### config.mk
export PLATFORM = ihp-sg13g2
export DESIGN_NAME = cache_fill_ctrl
export DESIGN_NICKNAME = d
export VERILOG_FILES = /design/src/rtl/cache_fill_pkg.sv /design/src/rtl/rr_arbiter.sv /design/src/rtl/cache_fill_ctrl.sv
export SDC_FILE = /design/constraint.sdc
export NUM_CORES = 1
export LEC_CHECK = 0
export BUFFER_PORTS_ARGS = -buffer_cell sg13g2_buf_4
export CAP_MARGIN = 20
export CORE_MARGIN = 20
export CORE_UTILIZATION = 25
export DETAILED_ROUTE_END_ITERATION = 10
export GPL_ROUTABILITY_DRIVEN = 0
export PLACE_DENSITY_LB_ADDON = 0.15
export REMOVE_ABC_BUFFERS = 1
export SYNTH_ARGS = -nofsm -noshare
export SYNTH_HDL_FRONTEND = slang
export SYNTH_HIERARCHICAL = 1
export SYNTH_SLANG_ARGS = --single-unit
### constraint.sdc
create_clock -name clk -period 1.8 [get_ports clk]
set_input_delay 0.36 -clock clk [delete_from_list [all_inputs] [get_ports clk]]
set_output_delay 0.36 -clock clk [all_outputs]
set_load 0.005 [all_outputs]
### src/rtl/cache_fill_pkg.sv
// Shared types and helpers for the cache fill controller.
package cache_fill_pkg;

  // Controller states.
  typedef enum logic {
    IDLE = 1'b0,
    FILL = 1'b1
  } fill_state_e;

  // Ceiling log2; clog2(1) = 0.
  function automatic int unsigned clog2(input int unsigned v);
    int unsigned r;
    r = 0;
    for (int i = 0; i < 32; i++) begin
      if ((64'd1 << i) < 64'(v)) r = i + 1;
    end
    return r;
  endfunction

  // Mask covering the byte offset within one cache block.
  function automatic logic [63:0] blk_off_mask(input int unsigned words,
                                               input int unsigned word_bytes);
    return (64'd1 << clog2(words * word_bytes)) - 64'd1;
  endfunction

endpackage

### src/rtl/rr_arbiter.sv
// Round-robin arbiter: picks the first requester at or after the pointer, wrapping.
module rr_arbiter
  import cache_fill_pkg::*;
#(
  parameter int unsigned NREQ  = 2,
  parameter int unsigned GID_W = 1
) (
  input  logic [NREQ-1:0]  i_req,
  input  logic [GID_W-1:0] i_rr_ptr,
  output logic [GID_W-1:0] o_gnt_id,
  output logic             o_any
);

  // Scan requesters in circular order starting at the pointer.
  always_comb begin
    logic found;
    found    = 1'b0;
    o_gnt_id = '0;
    for (int k = 0; k < int'(NREQ); k++) begin
      for (int j = 0; j < int'(NREQ); j++) begin
        if (!found && i_req[j] && (j == ((int'(i_rr_ptr) + k) % int'(NREQ)))) begin
          found    = 1'b1;
          o_gnt_id = GID_W'(j);
        end
      end
    end
  end

  assign o_any = |i_req;

endmodule

### src/rtl/cache_fill_ctrl.sv
// Multi-requester cache miss handler: arbitrates misses, issues block reads,
// steers returning words into the granted cache and writes its tag last.
module cache_fill_ctrl
  import cache_fill_pkg::*;
#(
  parameter int unsigned ADDR_W     = 16,
  parameter int unsigned WORDS      = 8,
  parameter int unsigned WORD_BYTES = 2,
  parameter int unsigned NREQ       = 2,
  localparam int unsigned WN_W      = clog2(WORDS),
  localparam int unsigned GID_W     = (NREQ > 1) ? clog2(NREQ) : 1
) (
  input  logic                   clk,
  input  logic                   rst,
  input  logic [NREQ-1:0]        miss_detected,
  input  logic [NREQ*ADDR_W-1:0] miss_address,
  input  logic                   memory_data_valid,
  output logic [NREQ-1:0]        fsm_busy,
  output logic                   mem_read,
  output logic [ADDR_W-1:0]      memory_address,
  output logic [NREQ-1:0]        write_data_array,
  output logic [NREQ-1:0]        write_tag_array,
  output logic [WN_W-1:0]        word_num,
  output logic [GID_W-1:0]       grant_id
);

  localparam int unsigned CNT_W = WN_W + 1;
  localparam logic [CNT_W-1:0]  NumWords = CNT_W'(WORDS);
  localparam logic [CNT_W-1:0]  LastWord = CNT_W'(WORDS - 1);
  localparam logic [ADDR_W-1:0] OffMask  = ADDR_W'(blk_off_mask(WORDS, WORD_BYTES));

  fill_state_e       r_state, w_state_d;
  logic [GID_W-1:0]  r_grant, w_grant_d;
  logic [ADDR_W-1:0] r_base, w_base_d;
  logic [CNT_W-1:0]  r_issue_cnt, w_issue_d;
  logic [CNT_W-1:0]  r_recv_cnt, w_recv_d;
  logic [GID_W-1:0]  r_rr_ptr, w_rr_ptr_d;

  logic [GID_W-1:0]  w_gnt_id;
  logic              w_any;
  logic [ADDR_W-1:0] w_sel_addr;
  logic [ADDR_W-1:0] w_base_new;
  logic [ADDR_W-1:0] w_offset;
  logic [NREQ-1:0]   w_gnt_dec;
  logic              w_wr_data;
  logic              w_wr_tag;

  rr_arbiter #(
    .NREQ  (NREQ),
    .GID_W (GID_W)
  ) u_rr_arbiter (
    .i_req    (miss_detected),
    .i_rr_ptr (r_rr_ptr),
    .o_gnt_id (w_gnt_id),
    .o_any    (w_any)
  );

  // Select the winning miss address and decode the latched grant.
  always_comb begin
    w_sel_addr = '0;
    w_gnt_dec  = '0;
    for (int i = 0; i < int'(NREQ); i++) begin
      if (w_gnt_id == GID_W'(i)) w_sel_addr = miss_address[i*ADDR_W +: ADDR_W];
      if (r_grant == GID_W'(i)) w_gnt_dec[i] = 1'b1;
    end
  end

  assign w_base_new = w_sel_addr & ~OffMask;
  // Base is block aligned, so this offset never carries out of the block.
  assign w_offset   = ADDR_W'(r_issue_cnt) * ADDR_W'(WORD_BYTES);

  // Next-state and combinational outputs.
  always_comb begin
    w_state_d      = r_state;
    w_grant_d      = r_grant;
    w_base_d       = r_base;
    w_issue_d      = r_issue_cnt;
    w_recv_d       = r_recv_cnt;
    w_rr_ptr_d     = r_rr_ptr;
    mem_read       = 1'b0;
    memory_address = '0;
    w_wr_data      = 1'b0;
    w_wr_tag       = 1'b0;
    word_num       = '0;
    grant_id       = '0;
    unique case (r_state)
      IDLE: begin
        // First read issues in the same cycle the miss is seen.
        if (w_any) begin
          grant_id       = w_gnt_id;
          mem_read       = 1'b1;
          memory_address = w_base_new;
          w_grant_d      = w_gnt_id;
          w_base_d       = w_base_new;
          w_issue_d      = CNT_W'(1);
          w_recv_d       = '0;
          w_state_d      = FILL;
        end
      end
      FILL: begin
        grant_id = r_grant;
        if (r_issue_cnt < NumWords) begin
          mem_read       = 1'b1;
          memory_address = r_base + w_offset;
          w_issue_d      = r_issue_cnt + CNT_W'(1);
        end
        // Words beyond what has been requested are stale; drop them.
        if (memory_data_valid && (r_recv_cnt < r_issue_cnt)) begin
          w_wr_data = 1'b1;
          word_num  = r_recv_cnt[WN_W-1:0];
          w_recv_d  = r_recv_cnt + CNT_W'(1);
          if (r_recv_cnt == LastWord) begin
            w_wr_tag   = 1'b1;
            w_state_d  = IDLE;
            w_rr_ptr_d = (r_grant == GID_W'(NREQ - 1)) ? '0 : r_grant + GID_W'(1);
          end
        end
      end
    endcase
  end

  assign write_data_array = w_wr_data ? w_gnt_dec : '0;
  assign write_tag_array  = w_wr_tag ? w_gnt_dec : '0;
  assign fsm_busy         = miss_detected | ((r_state == FILL) ? w_gnt_dec : '0);

  // State and counter registers with synchronous reset.
  always_ff @(posedge clk) begin
    if (rst) begin
      r_state     <= IDLE;
      r_grant     <= '0;
      r_base      <= '0;
      r_issue_cnt <= '0;
      r_recv_cnt  <= '0;
      r_rr_ptr    <= '0;
    end else begin
      r_state     <= w_state_d;
      r_grant     <= w_grant_d;
      r_base      <= w_base_d;
      r_issue_cnt <= w_issue_d;
      r_recv_cnt  <= w_recv_d;
      r_rr_ptr    <= w_rr_ptr_d;
    end
  end

endmodule

### ihp-sg13g2_excerpts/config.mk
# Excerpt of ihp-sg13g2/config.mk
# The design's config.mk overrides what is set with ?=.
export DONT_USE_CELLS += \
sg13g2_lgcp_1 \
sg13g2_sighold \
sg13g2_slgcp_1 \
sg13g2_dfrbp_2
export IO_PLACER_V ?= Metal2
export IO_PLACER_H ?= Metal3
export MIN_ROUTING_LAYER    ?= Metal2
export MAX_ROUTING_LAYER    ?= Metal5
### ihp-sg13g2_excerpts/tech.lef
# Excerpt of ihp-sg13g2/lef/sg13g2_tech.lef
LAYER Metal2
  TYPE ROUTING ;
  DIRECTION VERTICAL ;
  PITCH 0.48 ;
  WIDTH 0.20 ;
END Metal2
LAYER Metal3
  TYPE ROUTING ;
  DIRECTION HORIZONTAL ;
  PITCH 0.42 ;
  WIDTH 0.20 ;
END Metal3
LAYER Metal4
  TYPE ROUTING ;
  DIRECTION VERTICAL ;
  PITCH 0.48 ;
  WIDTH 0.20 ;
END Metal4
LAYER Metal5
  TYPE ROUTING ;
  DIRECTION HORIZONTAL ;
  PITCH 0.42 ;
  WIDTH 0.20 ;
END Metal5
# Excerpt of ihp-sg13g2/lef/sg13g2_stdcell.lef
SITE CoreSite
  CLASS CORE ;
  SIZE 0.48 BY 3.78 ;
END CoreSite
### ihp-sg13g2_excerpts/setRC.tcl
# Excerpt of ihp-sg13g2/setRC.tcl
# kohm/um and pF/um, for estimates until the routed wires are extracted.
set_layer_rc -layer Metal2 -resistance 2.53519E-03 -capacitance 1.69121E-04
set_layer_rc -layer Metal3 -resistance 1.54329E-03 -capacitance 1.82832E-04
set_layer_rc -layer Metal4 -resistance 6.31424E-04 -capacitance 1.66454E-04
set_layer_rc -layer Metal5 -resistance 6.84051E-04 -capacitance 8.57431E-05
set_wire_rc -signal -resistance 2.07259E-03 -capacitance 1.73072E-04
set_wire_rc -clock -resistance 2.48603E-03 -capacitance 1.44812E-04
### ihp-sg13g2_excerpts/cells.lib
/* Parts of the Liberty data used for synthesis and timing (excerpt, values as in the source).
   Cells: for some kinds of gate, the type with the most total area after synthesis of the first
   run. Some cells of the worst setup path after layout of the first run are included. Delay tables
   are given for some arcs of that path, cut to the rows and columns near its slews and loads. Of an
   arc's conditions, only those that set its delay on the path are kept. The other tables are
   samples, cut to their first index points. Everything else is left out. */
/* ihp-sg13g2/lib/sg13g2_stdcell_typ_1p20V_25C.lib */
library (sg13g2_stdcell_typ_1p20V_25C) {
  delay_model : table_lookup;
  capacitive_load_unit (1,pf);
  leakage_power_unit : "1pW";
  time_unit : "1ns";
  voltage_unit : "1V";
  input_threshold_pct_fall : 50;
  input_threshold_pct_rise : 50;
  nom_temperature : 25;
  nom_voltage : 1.2;
  output_threshold_pct_fall : 50;
  output_threshold_pct_rise : 50;
  slew_lower_threshold_pct_fall : 20;
  slew_lower_threshold_pct_rise : 20;
  slew_upper_threshold_pct_fall : 80;
  slew_upper_threshold_pct_rise : 80;
  operating_conditions (sg13g2_stdcell_typ_1p20V_25C) {
    process : 1;
    temperature : 25;
    voltage : 1.2;
  }
  power_lut_template (POWER_7x7ds1) {
    variable_1 : input_transition_time;
    variable_2 : total_output_net_capacitance;
  }
  lu_table_template (TIMING_DELAY_7x7ds1) {
    variable_1 : input_net_transition;
    variable_2 : total_output_net_capacitance;
  }
  power_lut_template (passive_POWER_7x1ds1) {
    variable_1 : input_transition_time;
  }
  cell (sg13g2_a21oi_1) {
    area : 9.072;
    cell_leakage_power : 114.477;
    pin (Y) {
      direction : "output";
      function : "!((A1*A2)+B1)";
    }
    pin (A1) {
      direction : "input";
      capacitance : 0.00301392;
      rise_capacitance : 0.00298592;
      fall_capacitance : 0.00304192;
    }
    pin (A2) {
      direction : "input";
      capacitance : 0.00304949;
      rise_capacitance : 0.00309582;
      fall_capacitance : 0.00300316;
    }
    pin (B1) {
      direction : "input";
      capacitance : 0.00287829;
      rise_capacitance : 0.0029488;
      fall_capacitance : 0.00280779;
    }
  }
  cell (sg13g2_a221oi_1) {
    area : 14.5152;
    pin (Y) {
      direction : "output";
      function : "!((A1*A2)+(B1*B2)+C1)";
      timing () {
        related_pin : "A2";
        timing_sense : negative_unate;
        timing_type : combinational;
        when : "(A1 * B1 * !B2 * !C1)";
        cell_rise (TIMING_DELAY_7x7ds1) {
          index_1 ("0.0186, 0.0966, 0.174");
          index_2 ("0.0234, 0.039, 0.0648");
          values ( \
            "0.318279, 0.455509, 0.682144", \
            "0.349803, 0.48724, 0.714417", \
            "0.373222, 0.510878, 0.738071" \
          );
        }
      }
    }
    pin (A1) {
      direction : "input";
      capacitance : 0.00296655;
      rise_capacitance : 0.00294125;
      fall_capacitance : 0.00299185;
    }
    pin (A2) {
      direction : "input";
      capacitance : 0.00300247;
      rise_capacitance : 0.00305076;
      fall_capacitance : 0.00295419;
    }
    pin (B1) {
      direction : "input";
      capacitance : 0.00292453;
      rise_capacitance : 0.00291621;
      fall_capacitance : 0.00293285;
    }
    pin (B2) {
      direction : "input";
      capacitance : 0.00302059;
      rise_capacitance : 0.00308525;
      fall_capacitance : 0.00295594;
    }
    pin (C1) {
      direction : "input";
      capacitance : 0.0028559;
      rise_capacitance : 0.00293337;
      fall_capacitance : 0.00277843;
    }
  }
  cell (sg13g2_and2_1) {
    area : 9.072;
    pin (X) {
      direction : "output";
      function : "(A*B)";
      timing () {
        related_pin : "B";
        timing_sense : positive_unate;
        timing_type : combinational;
        cell_rise (TIMING_DELAY_7x7ds1) {
          index_1 ("0.3294, 0.6408, 1.263");
          index_2 ("0.001, 0.0234");
          values ( \
            "0.153264, 0.226618", \
            "0.194895, 0.275986", \
            "0.249501, 0.343695" \
          );
        }
      }
    }
    pin (A) {
      direction : "input";
      capacitance : 0.00254256;
      rise_capacitance : 0.00254437;
      fall_capacitance : 0.00254074;
    }
    pin (B) {
      direction : "input";
      capacitance : 0.00253612;
      rise_capacitance : 0.0025895;
      fall_capacitance : 0.00248274;
    }
  }
  cell (sg13g2_buf_4) {
    area : 14.5152;
    pin (X) {
      direction : "output";
      function : "A";
      timing () {
        related_pin : "A";
        timing_sense : positive_unate;
        timing_type : combinational;
        cell_rise (TIMING_DELAY_7x7ds1) {
          index_1 ("0.0186, 0.0966");
          index_2 ("0.001, 0.0936");
          values ( \
            "0.0708627, 0.146472", \
            "0.112562, 0.189354" \
          );
        }
      }
    }
    pin (A) {
      direction : "input";
      capacitance : 0.00370215;
      rise_capacitance : 0.0038592;
      fall_capacitance : 0.00354511;
    }
  }
  cell (sg13g2_dfrbpq_1) {
    area : 48.9888;
    cell_leakage_power : 510.516;
    pin (Q) {
      direction : "output";
      function : "IQ";
      timing () {
        related_pin : "CLK";
        timing_sense : non_unate;
        timing_type : rising_edge;
        cell_rise (TIMING_DELAY_7x7ds1) {
          index_1 ("0.0186, 0.0966");
          index_2 ("0.0234, 0.039, 0.0648");
          values ( \
            "0.221556, 0.264872, 0.336742", \
            "0.259702, 0.303134, 0.374646" \
          );
        }
      }
    }
    pin (CLK) {
      direction : "input";
      capacitance : 0.00276968;
      rise_capacitance : 0.00296935;
      fall_capacitance : 0.00253673;
      internal_power () {
        rise_power (passive_POWER_7x1ds1) {
          index_1 ("0.0186, 0.0966, 0.174");
          values ( \
            "0.0110468, 0.0106605, 0.0106869" \
          );
        }
      }
    }
    pin (D) {
      direction : "input";
      capacitance : 0.00141962;
      rise_capacitance : 0.00140953;
      fall_capacitance : 0.00142972;
    }
    pin (RESET_B) {
      direction : "input";
      capacitance : 0.00508666;
      rise_capacitance : 0.00509659;
      fall_capacitance : 0.00507838;
    }
    ff (IQ,IQN) {
      clear : "RESET_B'";
      clocked_on : "CLK";
      next_state : "D";
    }
  }
  cell (sg13g2_inv_1) {
    area : 5.4432;
    cell_leakage_power : 63.0032;
    pin (Y) {
      direction : "output";
      function : "!(A)";
    }
    pin (A) {
      direction : "input";
      capacitance : 0.00286745;
      rise_capacitance : 0.0029192;
      fall_capacitance : 0.00281571;
    }
  }
  cell (sg13g2_mux2_1) {
    area : 18.144;
    cell_leakage_power : 246.339;
    pin (X) {
      direction : "output";
      function : "(!S*A0)+(S*A1)";
      internal_power () {
        related_pin : "S";
        rise_power (POWER_7x7ds1) {
          index_1 ("0.0186, 0.0966, 0.174");
          index_2 ("0.001, 0.0234");
          values ( \
            "0.00907677, 0.00945737", \
            "0.00898543, 0.00934673", \
            "0.00895423, 0.00924473" \
          );
        }
      }
    }
    pin (A0) {
      direction : "input";
      capacitance : 0.00278055;
      rise_capacitance : 0.00282301;
      fall_capacitance : 0.00273808;
    }
    pin (A1) {
      direction : "input";
      capacitance : 0.00288461;
      rise_capacitance : 0.0029269;
      fall_capacitance : 0.00284232;
    }
    pin (S) {
      direction : "input";
      capacitance : 0.00505031;
      rise_capacitance : 0.00509659;
      fall_capacitance : 0.00500403;
    }
  }
  cell (sg13g2_nand2_1) {
    area : 7.2576;
    cell_leakage_power : 81.2456;
    pin (Y) {
      direction : "output";
      function : "!(A*B)";
    }
    pin (A) {
      direction : "input";
      capacitance : 0.00288593;
      rise_capacitance : 0.00292764;
      fall_capacitance : 0.00284422;
    }
    pin (B) {
      direction : "input";
      capacitance : 0.00297812;
      rise_capacitance : 0.00309603;
      fall_capacitance : 0.0028602;
    }
  }
  cell (sg13g2_nor2b_2) {
    area : 12.7008;
    pin (Y) {
      direction : "output";
      function : "!(A+!B_N)";
      timing () {
        related_pin : "B_N";
        timing_sense : positive_unate;
        timing_type : combinational;
        cell_rise (TIMING_DELAY_7x7ds1) {
          index_1 ("0.0186, 0.0966, 0.174");
          index_2 ("0.001, 0.0468");
          values ( \
            "0.0785573, 0.213982", \
            "0.116584, 0.252127", \
            "0.14183, 0.278166" \
          );
        }
      }
    }
    pin (A) {
      direction : "input";
      capacitance : 0.00567165;
      rise_capacitance : 0.00582798;
      fall_capacitance : 0.00551533;
    }
    pin (B_N) {
      direction : "input";
      capacitance : 0.00268047;
      rise_capacitance : 0.00272502;
      fall_capacitance : 0.00263592;
    }
  }
}
==> Cells and area after synthesis of the first run, for the excerpt's cell types <==
{ "synth_cells_by_type": {"columns": ["cell", "count", "total_area_um2"], "rows": [
  ["dfrbpq_1", 23, 1126.7],
  ["mux2_1", 14, 254.0],
  ["nand2_1", 35, 254.0],
  ["a21oi_1", 20, 181.4],
  ["inv_1", 15, 81.6],
  ["and2_1", 8, 72.6],
  ["nor2b_2", 3, 38.1],
  ["a221oi_1", 1, 14.5],
  ["other types (18)", 62, 591.0],
  ["all cells", 181, 2614.1]
]} }

==> Slew, load and delay along the final worst setup path of the first run <==
Loads are pin plus wire capacitance. Wire resistance can move a delay away from a plain table lookup.
{ "layout_path_start": {"kind": "register -> output", "launch_clk_at_ns": 0.1950} }
{ "layout_path_arcs": {"columns": ["cell", "pins", "edges", "input_wire_delay_ns", "input_slew_ns", "load_cap_pF", "cell_delay_ns", "t_out_ns"], "rows": [
  ["dfrbpq_1", "CLK -> Q", "rise -> rise", 0.0000, 0.0462, 0.0298, 0.2526, 0.4475],
  ["nor2b_2", "B_N -> Y", "rise -> rise", 0.0005, 0.1265, 0.0084, 0.1484, 0.5964],
  ["nor3_1", "B -> Y", "rise -> fall", 0.0001, 0.0625, 0.0037, 0.0503, 0.6469],
  ["a221oi_1", "A2 -> Y", "fall -> rise", 0.0000, 0.0345, 0.0283, 0.3675, 1.0144],
  ["and2_1", "B -> X", "rise -> rise", 0.0004, 0.4043, 0.0047, 0.1758, 1.1905],
  ["buf_4", "A -> X", "rise -> rise", 0.0000, 0.0420, 0.0084, 0.0895, 1.2800]
]} }
{ "layout_path_end": {"arrival_time_ns": 1.2801, "required_time_ns": 1.4400, "setup_slack_ns": 0.1599} }

==> reports/qor.txt, run 1 <==
status: finished, final reports clean
Final Hold Violating Endpoints: 0
CTS Buf Count: 5
TritonCTS clock tree: done
crit path DAT: 1280 ps
setup repair after global routing missed its margin: false
Die Y-Extent: 142 µm
Hold Crit Class: flip-flop to flip-flop
NumNets Final: 302
switch share: 18.1%
area grow syn2layout: 39.4%
Tot GR Track Use: 4.23%
share of cells above drive strength 1: 24.2%
core outline area: 10000 µm²
# IOs: 64
initial core utilization: 26.1%
die footprint: 20200 µm²
# setup viols final: 0
leakage: 410 nW
first-pass iteration count of the detailed router: 4
total power: 1.13 mW
Metal2 WL: 2.95 mm
Worst Setup Start Kind: flip-flop
post-synth cell types: 26
Final period util: 91.1%
Vias: 1364
remaining routing DRC violations: 0
Gate power share: 16.1%
Clk pwr share: 19.3%
Seq pwr share: 64.5%
largest net degree at the start of global routing: 9
Root Buffer: buf_4
Hold-fix buffers, CTS: 0
Slew @ Worst Pin: 404 ps
Clock Skew: 3.22 ps
WHS: 295 ps
Net Sw Power: 0.204 mW
total of max-cap violations: 0
final WL: 5.87 mm
crit end category: primary output
min Tclk post-route: 1640 ps
CTS H-tree depth: 2
crit path cell chain: nor2b_2, nor3_1, a221oi_1, and2_1, buf_4
CTS resizes: 0
Synth Area per Inst: 14.4 µm²
Final ANT Viol Nets: 0
Die W: 142 µm
Seq cells post-synth: 23
crit path max fanout: 6
post-DP HPWL: 4.89 mm
CP max stage delay: 370 ps
internal power: 0.926 mW
Clock Path Buffers: 2
Congestion Overflow GR: 0
crit path kind: flip-flop to primary output
placement row count: 26
WL/cell: 22.2 µm
Metal4 Routed Length: 28 µm
drt initial violations: 52
ant diodes: 0
Final Cell Area: 3650 µm²
routed wl Metal3: 2.89 mm
worst rel slew slack: 83.9%
maximum vdd drop: 2530 µV
critical path data required time: 1440 ps
warnings from Yosys: 4
global-route wire length before repair: 9.19 mm
pwr dens: 310 nW/µm²
initial antenna violation count: 0
number of global-route vias before repair: 1510
IO Port Bufs: 54
Cells after Synth: 181
max frequency: 610 MHz
Post-CTS Setup Bufs: 0
Worst-Skew Late Latency: 200 ps
clock sinks: 23
fin. max-slew vios: 0
Top FF cell, synth: dfrbpq_1
Final TNS setup: 0 ps
register area share after synthesis: 43.1%
Mapped Area: 2610 µm²
clk slew on worst S/H paths: 50 ps
# Taps: 0
max-fanout violation count: 0
Placement Cell Area: 3570 µm²
vias per cell: 5.17
Slowest cell on crit path: a221oi_1
-- cell type report --
cell class,count,area (µm²)
multi-input combinational,131,1320
fill,685,6360
clock inverter,1,5.44
inverter,15,81.6
timing repair buffer,65,867
sequential,23,1130
clock buffer,5,72.6
tie,24,174
-- critical path, delay by kind of cell (launching register included) --
| kind | cells | cell delay [ps] |
|---|---|---|
| simple gates | 3 | 380 |
| compound gates | 1 | 370 |
| flops | 1 | 250 |
| buf+inv | 1 | 90 |
-- stage by stage --
| stage | std cells | worst slack, ps | util (%) |
|---|---|---|---|
| after detailed placement | 258 | 227 | 35.7 |
| final | 264 | 160 | 36.4 |
| after global placement | 258 | 240 | 35.7 |
| after floorplan | 193 | 247 | - |
| after CTS | 264 | 115 | 36.4 |
| after global routing | 264 | 25.5 | 36.4 |
-- cells in the final DEF (no fill, tap or decap), types with 2 or more instances in the layout --
cell	instances
a21o_1	2
a21oi_1	20
a22oi_1	12
and2_1	8
and3_1	3
buf_1	9
buf_2	2
buf_4	59
dfrbpq_1	23
inv_1	16
mux2_1	14
nand2_1	35
nand2b_1	9
nand3_1	2
nand3b_1	2
nor2_1	6
nor2b_1	2
nor2b_2	3
nor3_1	4
o21ai_1	3
or2_1	2
tiehi	23
-- registers in the layout, summed over array words and instances (netlist names) --
register and count:
r_base 12, r_state 1, r_rr_ptr 1, r_grant 1
r_issue_cnt 4, r_recv_cnt 4
-- cell families (layout without fill, tap and decap cells) --
kind of cell	after synthesis	after routing	share of synthesized area (%)
DFF	23	23	43.1
AOI/OAI and AO/OA	38	38	14.5
xor gates and xnor gates	2	2	1.11
and+or+nand+nor	77	77	25.1
other	2	24	0.555
muxes	14	14	9.72
buffers and inverters	25	86	5.97
-- cells in the mapped netlist (2+ instances only) --
cell type / n / share of area (%)
and3_1: 3 / 1.5
o21ai_1: 3 / 1.0
nand2b_1: 9 / 3.1
nor2b_1: 2 / 0.69
buf_1: 9 / 2.5
a22oi_1: 12 / 5.0
and2_1: 8 / 2.8
a21o_1: 2 / 0.97
inv_1: 15 / 3.1
nor3_1: 4 / 1.4
nand2_1: 35 / 9.7
nand3_1: 2 / 0.69
dfrbpq_1: 23 / 43
or2_1: 2 / 0.69
nor2_1: 6 / 1.7
mux2_1: 14 / 9.7
nor2b_2: 3 / 1.5
a21oi_1: 20 / 6.9
nand3b_1: 2 / 0.97
-- power groups by stage --
stage | combinational, mW | sequential, mW | clock [mW]
3_3_place_gp | 0.186 | 0.739 | 0
5_1_grt | 0.204 | 0.731 | 0.243
3_5_place_dp | 0.186 | 0.739 | 0
6_report | 0.183 | 0.730 | 0.219
4_1_cts | 0.187 | 0.730 | 0.228
2_1_floorplan | 0.0823 | 0.735 | 0
-- metal layers --
layer / GRT usage [%] / vias to the layer above / share of wire [%]
Metal3: 7.41 / 5 / 49
Metal5: 0 / - / 0
Metal4: 0 / 0 / 0.48
Metal1: - / 767 / -
Metal2: 9.78 / 592 / 50
-- final timing paths --
check | from | endpoint | slack (ps) | cells past startpoint
setup / recovery | r_issue_cnt[2] | write_data_array[0] | 160 | 5
setup reg to reg | r_issue_cnt[2] | r_recv_cnt[0] | 630 | 4
hold / removal | r_rr_ptr | r_rr_ptr | 300 | 2
hold reg to reg | r_rr_ptr | r_rr_ptr | 300 | 2
(Power assumes the default switching activity.)
==> run 2: changes to the inputs <==
==> constraint.sdc (replaced) <==
create_clock -name clk -period 1.65 [get_ports clk]
set_input_delay 0.33 -clock clk [delete_from_list [all_inputs] [get_ports clk]]
set_output_delay 0.33 -clock clk [all_outputs]
set_load 0.005 [all_outputs]
==> run 2 against run 1 <==
Critical path depth unchanged. Power increased by 9.3%. Setup slack got worse by 15 ps. Global-route usage about the same. Via count decreased by 1.7%. Flip-flop and latch count unchanged. Final area increased by 1.8%. First-iteration DRC count decreased by 33%. Wire length increased by 1.1%. Combinational power increased by 12%. Worst hold slack got worse by 26 ps. Critical endpoint is now memory_address[9].
==> reports/qor.txt, run 2 (synthesis gave the netlist of run 1 again) <==
status: finished, final reports clean
Clock Skew: 1.99 ps (-1.24 ps)
CP Launch Point: r_state
Final Hold Violating Endpoints: 0 (unchanged)
area grow syn2layout: 42.0%
min Tclk post-route: 1510 ps
Placement Cell Area: 3620 µm² (+1.4%)
Cell Count Post-Placement: 263 (+1.9%)
clk slew on worst S/H paths: 40 ps (about the same)
Vias: 1341 (-1.7%)
Hold Crit Class: input pin to flip-flop
remaining routing DRC violations: 0 (unchanged)
Slew @ Worst Pin: 276 ps (-128 ps)
total of max-cap violations: 0 (unchanged)
placement row count: 26 (unchanged)
R2R depth: 7 (+3)
Final period util: 91.2%
Clock Path Buffers: 2 (unchanged)
Finished Core Util: 37.1% (+0.67 points)
FF-to-FF setup slack: 490 ps (-140 ps)
pwr dens: 333 nW/µm² (+7.3%)
hold_sp: rst
max-fanout violation count: 0 (unchanged)
most common cell after layout, fill and taps aside: buf_4
WHS: 270 ps (-25.5 ps)
Final Cell Area: 3710 µm² (+1.8%)
setup repair after global routing missed its margin: false
number of global-route vias before repair: 1485 (-1.7%)
crit path cell chain: nor2b_2, buf_1, a22oi_1, inv_1, buf_4
core outline area: 10000 µm² (unchanged)
Final ANT Viol Nets: 0 (unchanged)
global-route wire length before repair: 9.35 mm (+1.7%)
ant diodes: 0 (unchanged)
# setup viols final: 0 (unchanged)
share of cells above drive strength 1: 24.7% (+0.48 points)
r2r startpoint: r_issue_cnt[1]
leakage: 411 nW (+0.14%)
vias per cell: 4.95 (-4.2%)
CP max stage delay: 280 ps (-90 ps)
fin. max-slew vios: 0 (unchanged)
hold endpoint: r_base[8]
initial antenna violation count: 0 (unchanged)
CTS H-tree depth: 2 (unchanged)
NumNets Final: 309 (+2.3%)
# fillers: 670 (-2.2%)
critical path data required time: 1320 ps (-120 ps)
Tot GR Track Use: 4.23% (-0.0051 points)
Hold Path Cell Cnt: 2 (unchanged)
Largest register FFs: 12 (unchanged)
Slowest cell on crit path: dfrbpq_1
Congestion Overflow GR: 0 (unchanged)
Top delay family on crit path: buffers and inverters
most frequent cells in the layout: buf_4, nand2_1, dfrbpq_1, tiehi, a21oi_1
worst rel slew slack: 89.0% (+5.1 points)
die footprint: 20200 µm² (unchanged)
Hold-fix buffers, CTS: 0 (unchanged)
CP Buf/Inv Count: 3 (+2)
FF-to-FF End: r_recv_cnt[0]
first-pass iteration count of the detailed router: 4 (unchanged)
crit path DAT: 1180 ps (-100 ps)
final WL: 5.93 mm (+1.1%)
Largest regs: r_base (12), r_issue_cnt (4), r_recv_cnt (4)
crit path kind: flip-flop to primary output
Non-Filler Instances: 271 (+2.7%)
Worst Setup Start Kind: flip-flop
maximum vdd drop: 3680 µV (+46%)
DP Worst Slack: 131 ps (-96.1 ps)
Top reg by flops: r_base
IO Port Bufs: 54 (unchanged)
initial core utilization: 26.1% (unchanged)
drt initial violations: 35 (-33%)
Final TNS setup: 0 ps (unchanged)
WL/cell: 21.9 µm (-1.5%)
post-DP HPWL: 4.95 mm (+1.3%)
total power: 1.24 mW (+9.3%)
Die Y-Extent: 142 µm (unchanged)
# Taps: 0 (unchanged)
Die W: 142 µm (unchanged)
largest net degree at the start of global routing: 9 (unchanged)
crit path max fanout: 8 (+2)
CTS Buf Count: 5 (unchanged)
crit end category: primary output
clock sinks: 23 (unchanged)
max frequency: 664 MHz
# IOs: 64 (unchanged)
TritonCTS clock tree: done
Final Worst Setup Slack: 144 ps (-15.4 ps)
Worst-Skew Late Latency: 190 ps (about the same)
Root Buffer: buf_4
run 2: per-layer routing:
metal | up-vias | GRT usage, % | wire, µm
Metal5 | - | 0 | 0
Metal4 | 0 | 0 | 4
Metal3 | 4 | 7.50 | 2930
Metal2 | 559 | 9.64 | 3000
Metal1 | 778 | - | -
run 2: layout make-up:
type / count / area (µm²) / share of cell area (%)
multi-input combinational: 131 / 1320 / 35.5
sequential: 23 / 1130 / 30.4
timing repair buffer: 72 / 934 / 25.2
tie: 24 / 174 / 4.69
inverter: 15 / 81.6 / 2.20
clock buffer: 5 / 72.6 / 1.96
clock inverter: 1 / 5.44 / 0.147
run 2: repair_timing:
item                                    4_1_cts  5_1_grt
gates resized for setup                       0        0
setup buffers                                 0        2
endpoints found under the setup margin        0        4
run 2: worst register-to-register path: stages, from the launching register on:
cell,delay (ps)
dfrbpq_1,240
nand2b_1,100
nand3b_1,100
a221oi_1,180
buf_2,140
buf_1,80
buf_1,70
mux2_1,150
run 2: worst max-delay path by stage:
stage	to	slack, ps	cells past startpoint
floorplan	grant_id	160	4
global placement	mem_read	130	6
detailed placement	mem_read	130	6
CTS	write_data_array[0]	20	5
global route	memory_address[9]	30	5
finish	memory_address[9]	140	5
run 2: power by group:
group	internal, mW	switching (mW)	total (mW)
logic	0.118	0.0871	0.205
clock network	0.114	0.121	0.234
registers	0.784	0.0126	0.797
==> run 3: changes to the inputs <==
--- a/config.mk
+++ b/config.mk
@@ -8,7 +8,7 @@
 export BUFFER_PORTS_ARGS = -buffer_cell sg13g2_buf_4
 export CAP_MARGIN = 20
 export CORE_MARGIN = 20
-export CORE_UTILIZATION = 25
+export CORE_UTILIZATION = 50
 export DETAILED_ROUTE_END_ITERATION = 10
 export GPL_ROUTABILITY_DRIVEN = 0
 export PLACE_DENSITY_LB_ADDON = 0.15
==> run 3 against run 2 <==
Non-clock buffer count shrank 2. Largest power group unchanged. Largest cell class unchanged. First-iteration DRC count up 66%. Via count rose by 2.4%. Register-to-register slack barely moved. Core utilization grew 38 points. Cell count shrank 0.74%. Global-route usage increased by 2.6 points. Maximum frequency decreased by 0.83%. Combinational power about the same.
==> reports/qor.txt, run 3 (synthesis gave the netlist of run 1 again) <==
status: finished, final reports clean
Final ANT Viol Nets: 0 (unchanged)
pwr dens: 334 nW/µm² (+0.35%)
ant diodes: 0 (unchanged)
largest net degree at the start of global routing: 9 (unchanged)
final WL: 5.86 mm (-1.2%)
Die W: 112 µm (-21%)
global-route wire length before repair: 9.30 mm (-0.53%)
critical path data required time: 1320 ps (about the same)
Hold-fix buffers, CTS: 0 (unchanged)
maximum vdd drop: 4000 µV (+8.8%)
core outline area: 4900 µm² (-51%)
placement row count: 18 (-31%)
CP max stage delay: 190 ps (-90 ps)
Cell Count Post-Placement: 260 (-1.1%)
die footprint: 12600 µm² (-38%)
NumNets Final: 307 (-0.65%)
crit path max fanout: 8 (unchanged)
most frequent cells in the layout: buf_4, nand2_1, dfrbpq_1, tiehi, a21oi_1
Non-Filler Instances: 269 (-0.74%)
Top delay family on crit path: buffers and inverters
register area: 1130 µm² (unchanged)
max-fanout violation count: 0 (unchanged)
fin. max-slew vios: 0 (unchanged)
worst rel slew slack: 90.3% (+1.4 points)
Final Hold Violating Endpoints: 0 (unchanged)
clk slew on worst S/H paths: 40 ps (about the same)
CTS H-tree depth: 2 (unchanged)
Tot GR Track Use: 6.80% (+2.6 points)
TritonCTS clock tree: done
drt initial violations: 58 (+66%)
min Tclk post-route: 1520 ps (+12.6 ps)
Top reg by flops: r_base
Slowest cell on crit path: buf_1
remaining routing DRC violations: 0 (unchanged)
Placement Cell Area: 3590 µm² (-0.65%)
setup repair after global routing missed its margin: false
most common cell after layout, fill and taps aside: buf_4
WL/cell: 21.8 µm (-0.43%)
Final TNS setup: 0 ps (unchanged)
Worst Setup Start Kind: input pin
crit path DAT: 1190 ps (about the same)
Clock Path Buffers: 2 (unchanged)
leakage: 97.1 nW (-76%)
Root Buffer: buf_4
Largest register FFs: 12 (unchanged)
max frequency: 659 MHz (-0.83%)
IO Port Bufs: 54 (unchanged)
Clock Skew: 2.70 ps (+0.714 ps)
number of global-route vias before repair: 1424 (-4.1%)
total of max-cap violations: 0 (unchanged)
CTS Buf Count: 5 (unchanged)
Worst-Skew Late Latency: 190 ps (about the same)
crit end category: primary output
# Taps: 0 (unchanged)
# IOs: 64 (unchanged)
Hold Crit Class: input pin to flip-flop
Largest regs: r_base (12), r_issue_cnt (4), r_recv_cnt (4)
Slew @ Worst Pin: 242 ps (-34.1 ps)
multi-input gate area in the final layout: 1320 µm² (+0.14%)
Final period util: 92.0% (+0.76 points)
Die Y-Extent: 112 µm (-21%)
first-pass iteration count of the detailed router: 4 (unchanged)
share of cells above drive strength 1: 24.2% (-0.56 points)
Congestion Overflow GR: 0 (unchanged)
# setup viols final: 0 (unchanged)
CP Buf/Inv Count: 5 (+2)
Final Cell Area: 3700 µm² (-0.39%)
crit path kind: input pin to primary output
Vias: 1373 (+2.4%)
clock sinks: 23 (unchanged)
initial antenna violation count: 0 (unchanged)
# fillers: 249 (-63%)
initial core utilization: 53.4% (+27 points)
crit path cell chain: buf_4, or2_1, nor2b_1, buf_1, buf_1, a22oi_1, inv_1, buf_4
vias per cell: 5.10 (+3.1%)
area grow syn2layout: 41.4%
post-DP HPWL: 4.85 mm (-2.0%)
run 3: repair_timing:
item	CTS	global route
setup endpoints to repair	4	2
pin swaps	1	0
setup buffers	3	0
gates resized for setup	0	1
run 3: stage by stage:
step | power (mW) | hold WS [ps] | utilization (%) | setup slack [ps]
detailed placement | 1.01 | 288 | 73.4 | 129
global placement | 1.01 | 282 | 73.4 | 146
floorplan | 0.892 | 262 | - | 157
CTS | 1.24 | 283 | 75.4 | 83.1
global route | 1.28 | 279 | 75.5 | 43.4
finish | 1.24 | 285 | 75.5 | 132
run 3: layout make-up:
class	count	area share [%]
tie	24	4.71
clock inverter	1	0.147
multi-input combinational	131	35.7
sequential	23	30.5
clock buffer	5	1.96
timing repair buffer	70	24.8
inverter	15	2.21
run 3: power breakdown:
part | internal (mW) | total, mW | switching (mW)
Combinational | 0.117 | 0.206 | 0.0888
Clock | 0.113 | 0.233 | 0.120
Sequential | 0.784 | 0.797 | 0.0124
Total | 1.01 | 1.24 | 0.221
run 3: worst paths after layout:
check / startpoint / end / slack, ps / depth (start not counted)
worst min-delay path: rst / r_base[5] / 280 / 2
worst max register to register: r_issue_cnt[1] / r_recv_cnt[0] / 500 / 6
worst max-delay path: miss_detected[1] / memory_address[13] / 130 / 8
worst min register to register: r_rr_ptr / r_rr_ptr / 290 / 2
run 3: routing by layer:
layer | share of wire [%] | GRT usage (%) | wire (µm) | vias to the layer above
Metal1 | - | - | - | 773
Metal2 | 58 | 19.1 | 3410 | 584
Metal3 | 40 | 9.43 | 2350 | 16
Metal4 | 1.7 | 0 | 98 | 0
Metal5 | 0 | 0 | 0 | -
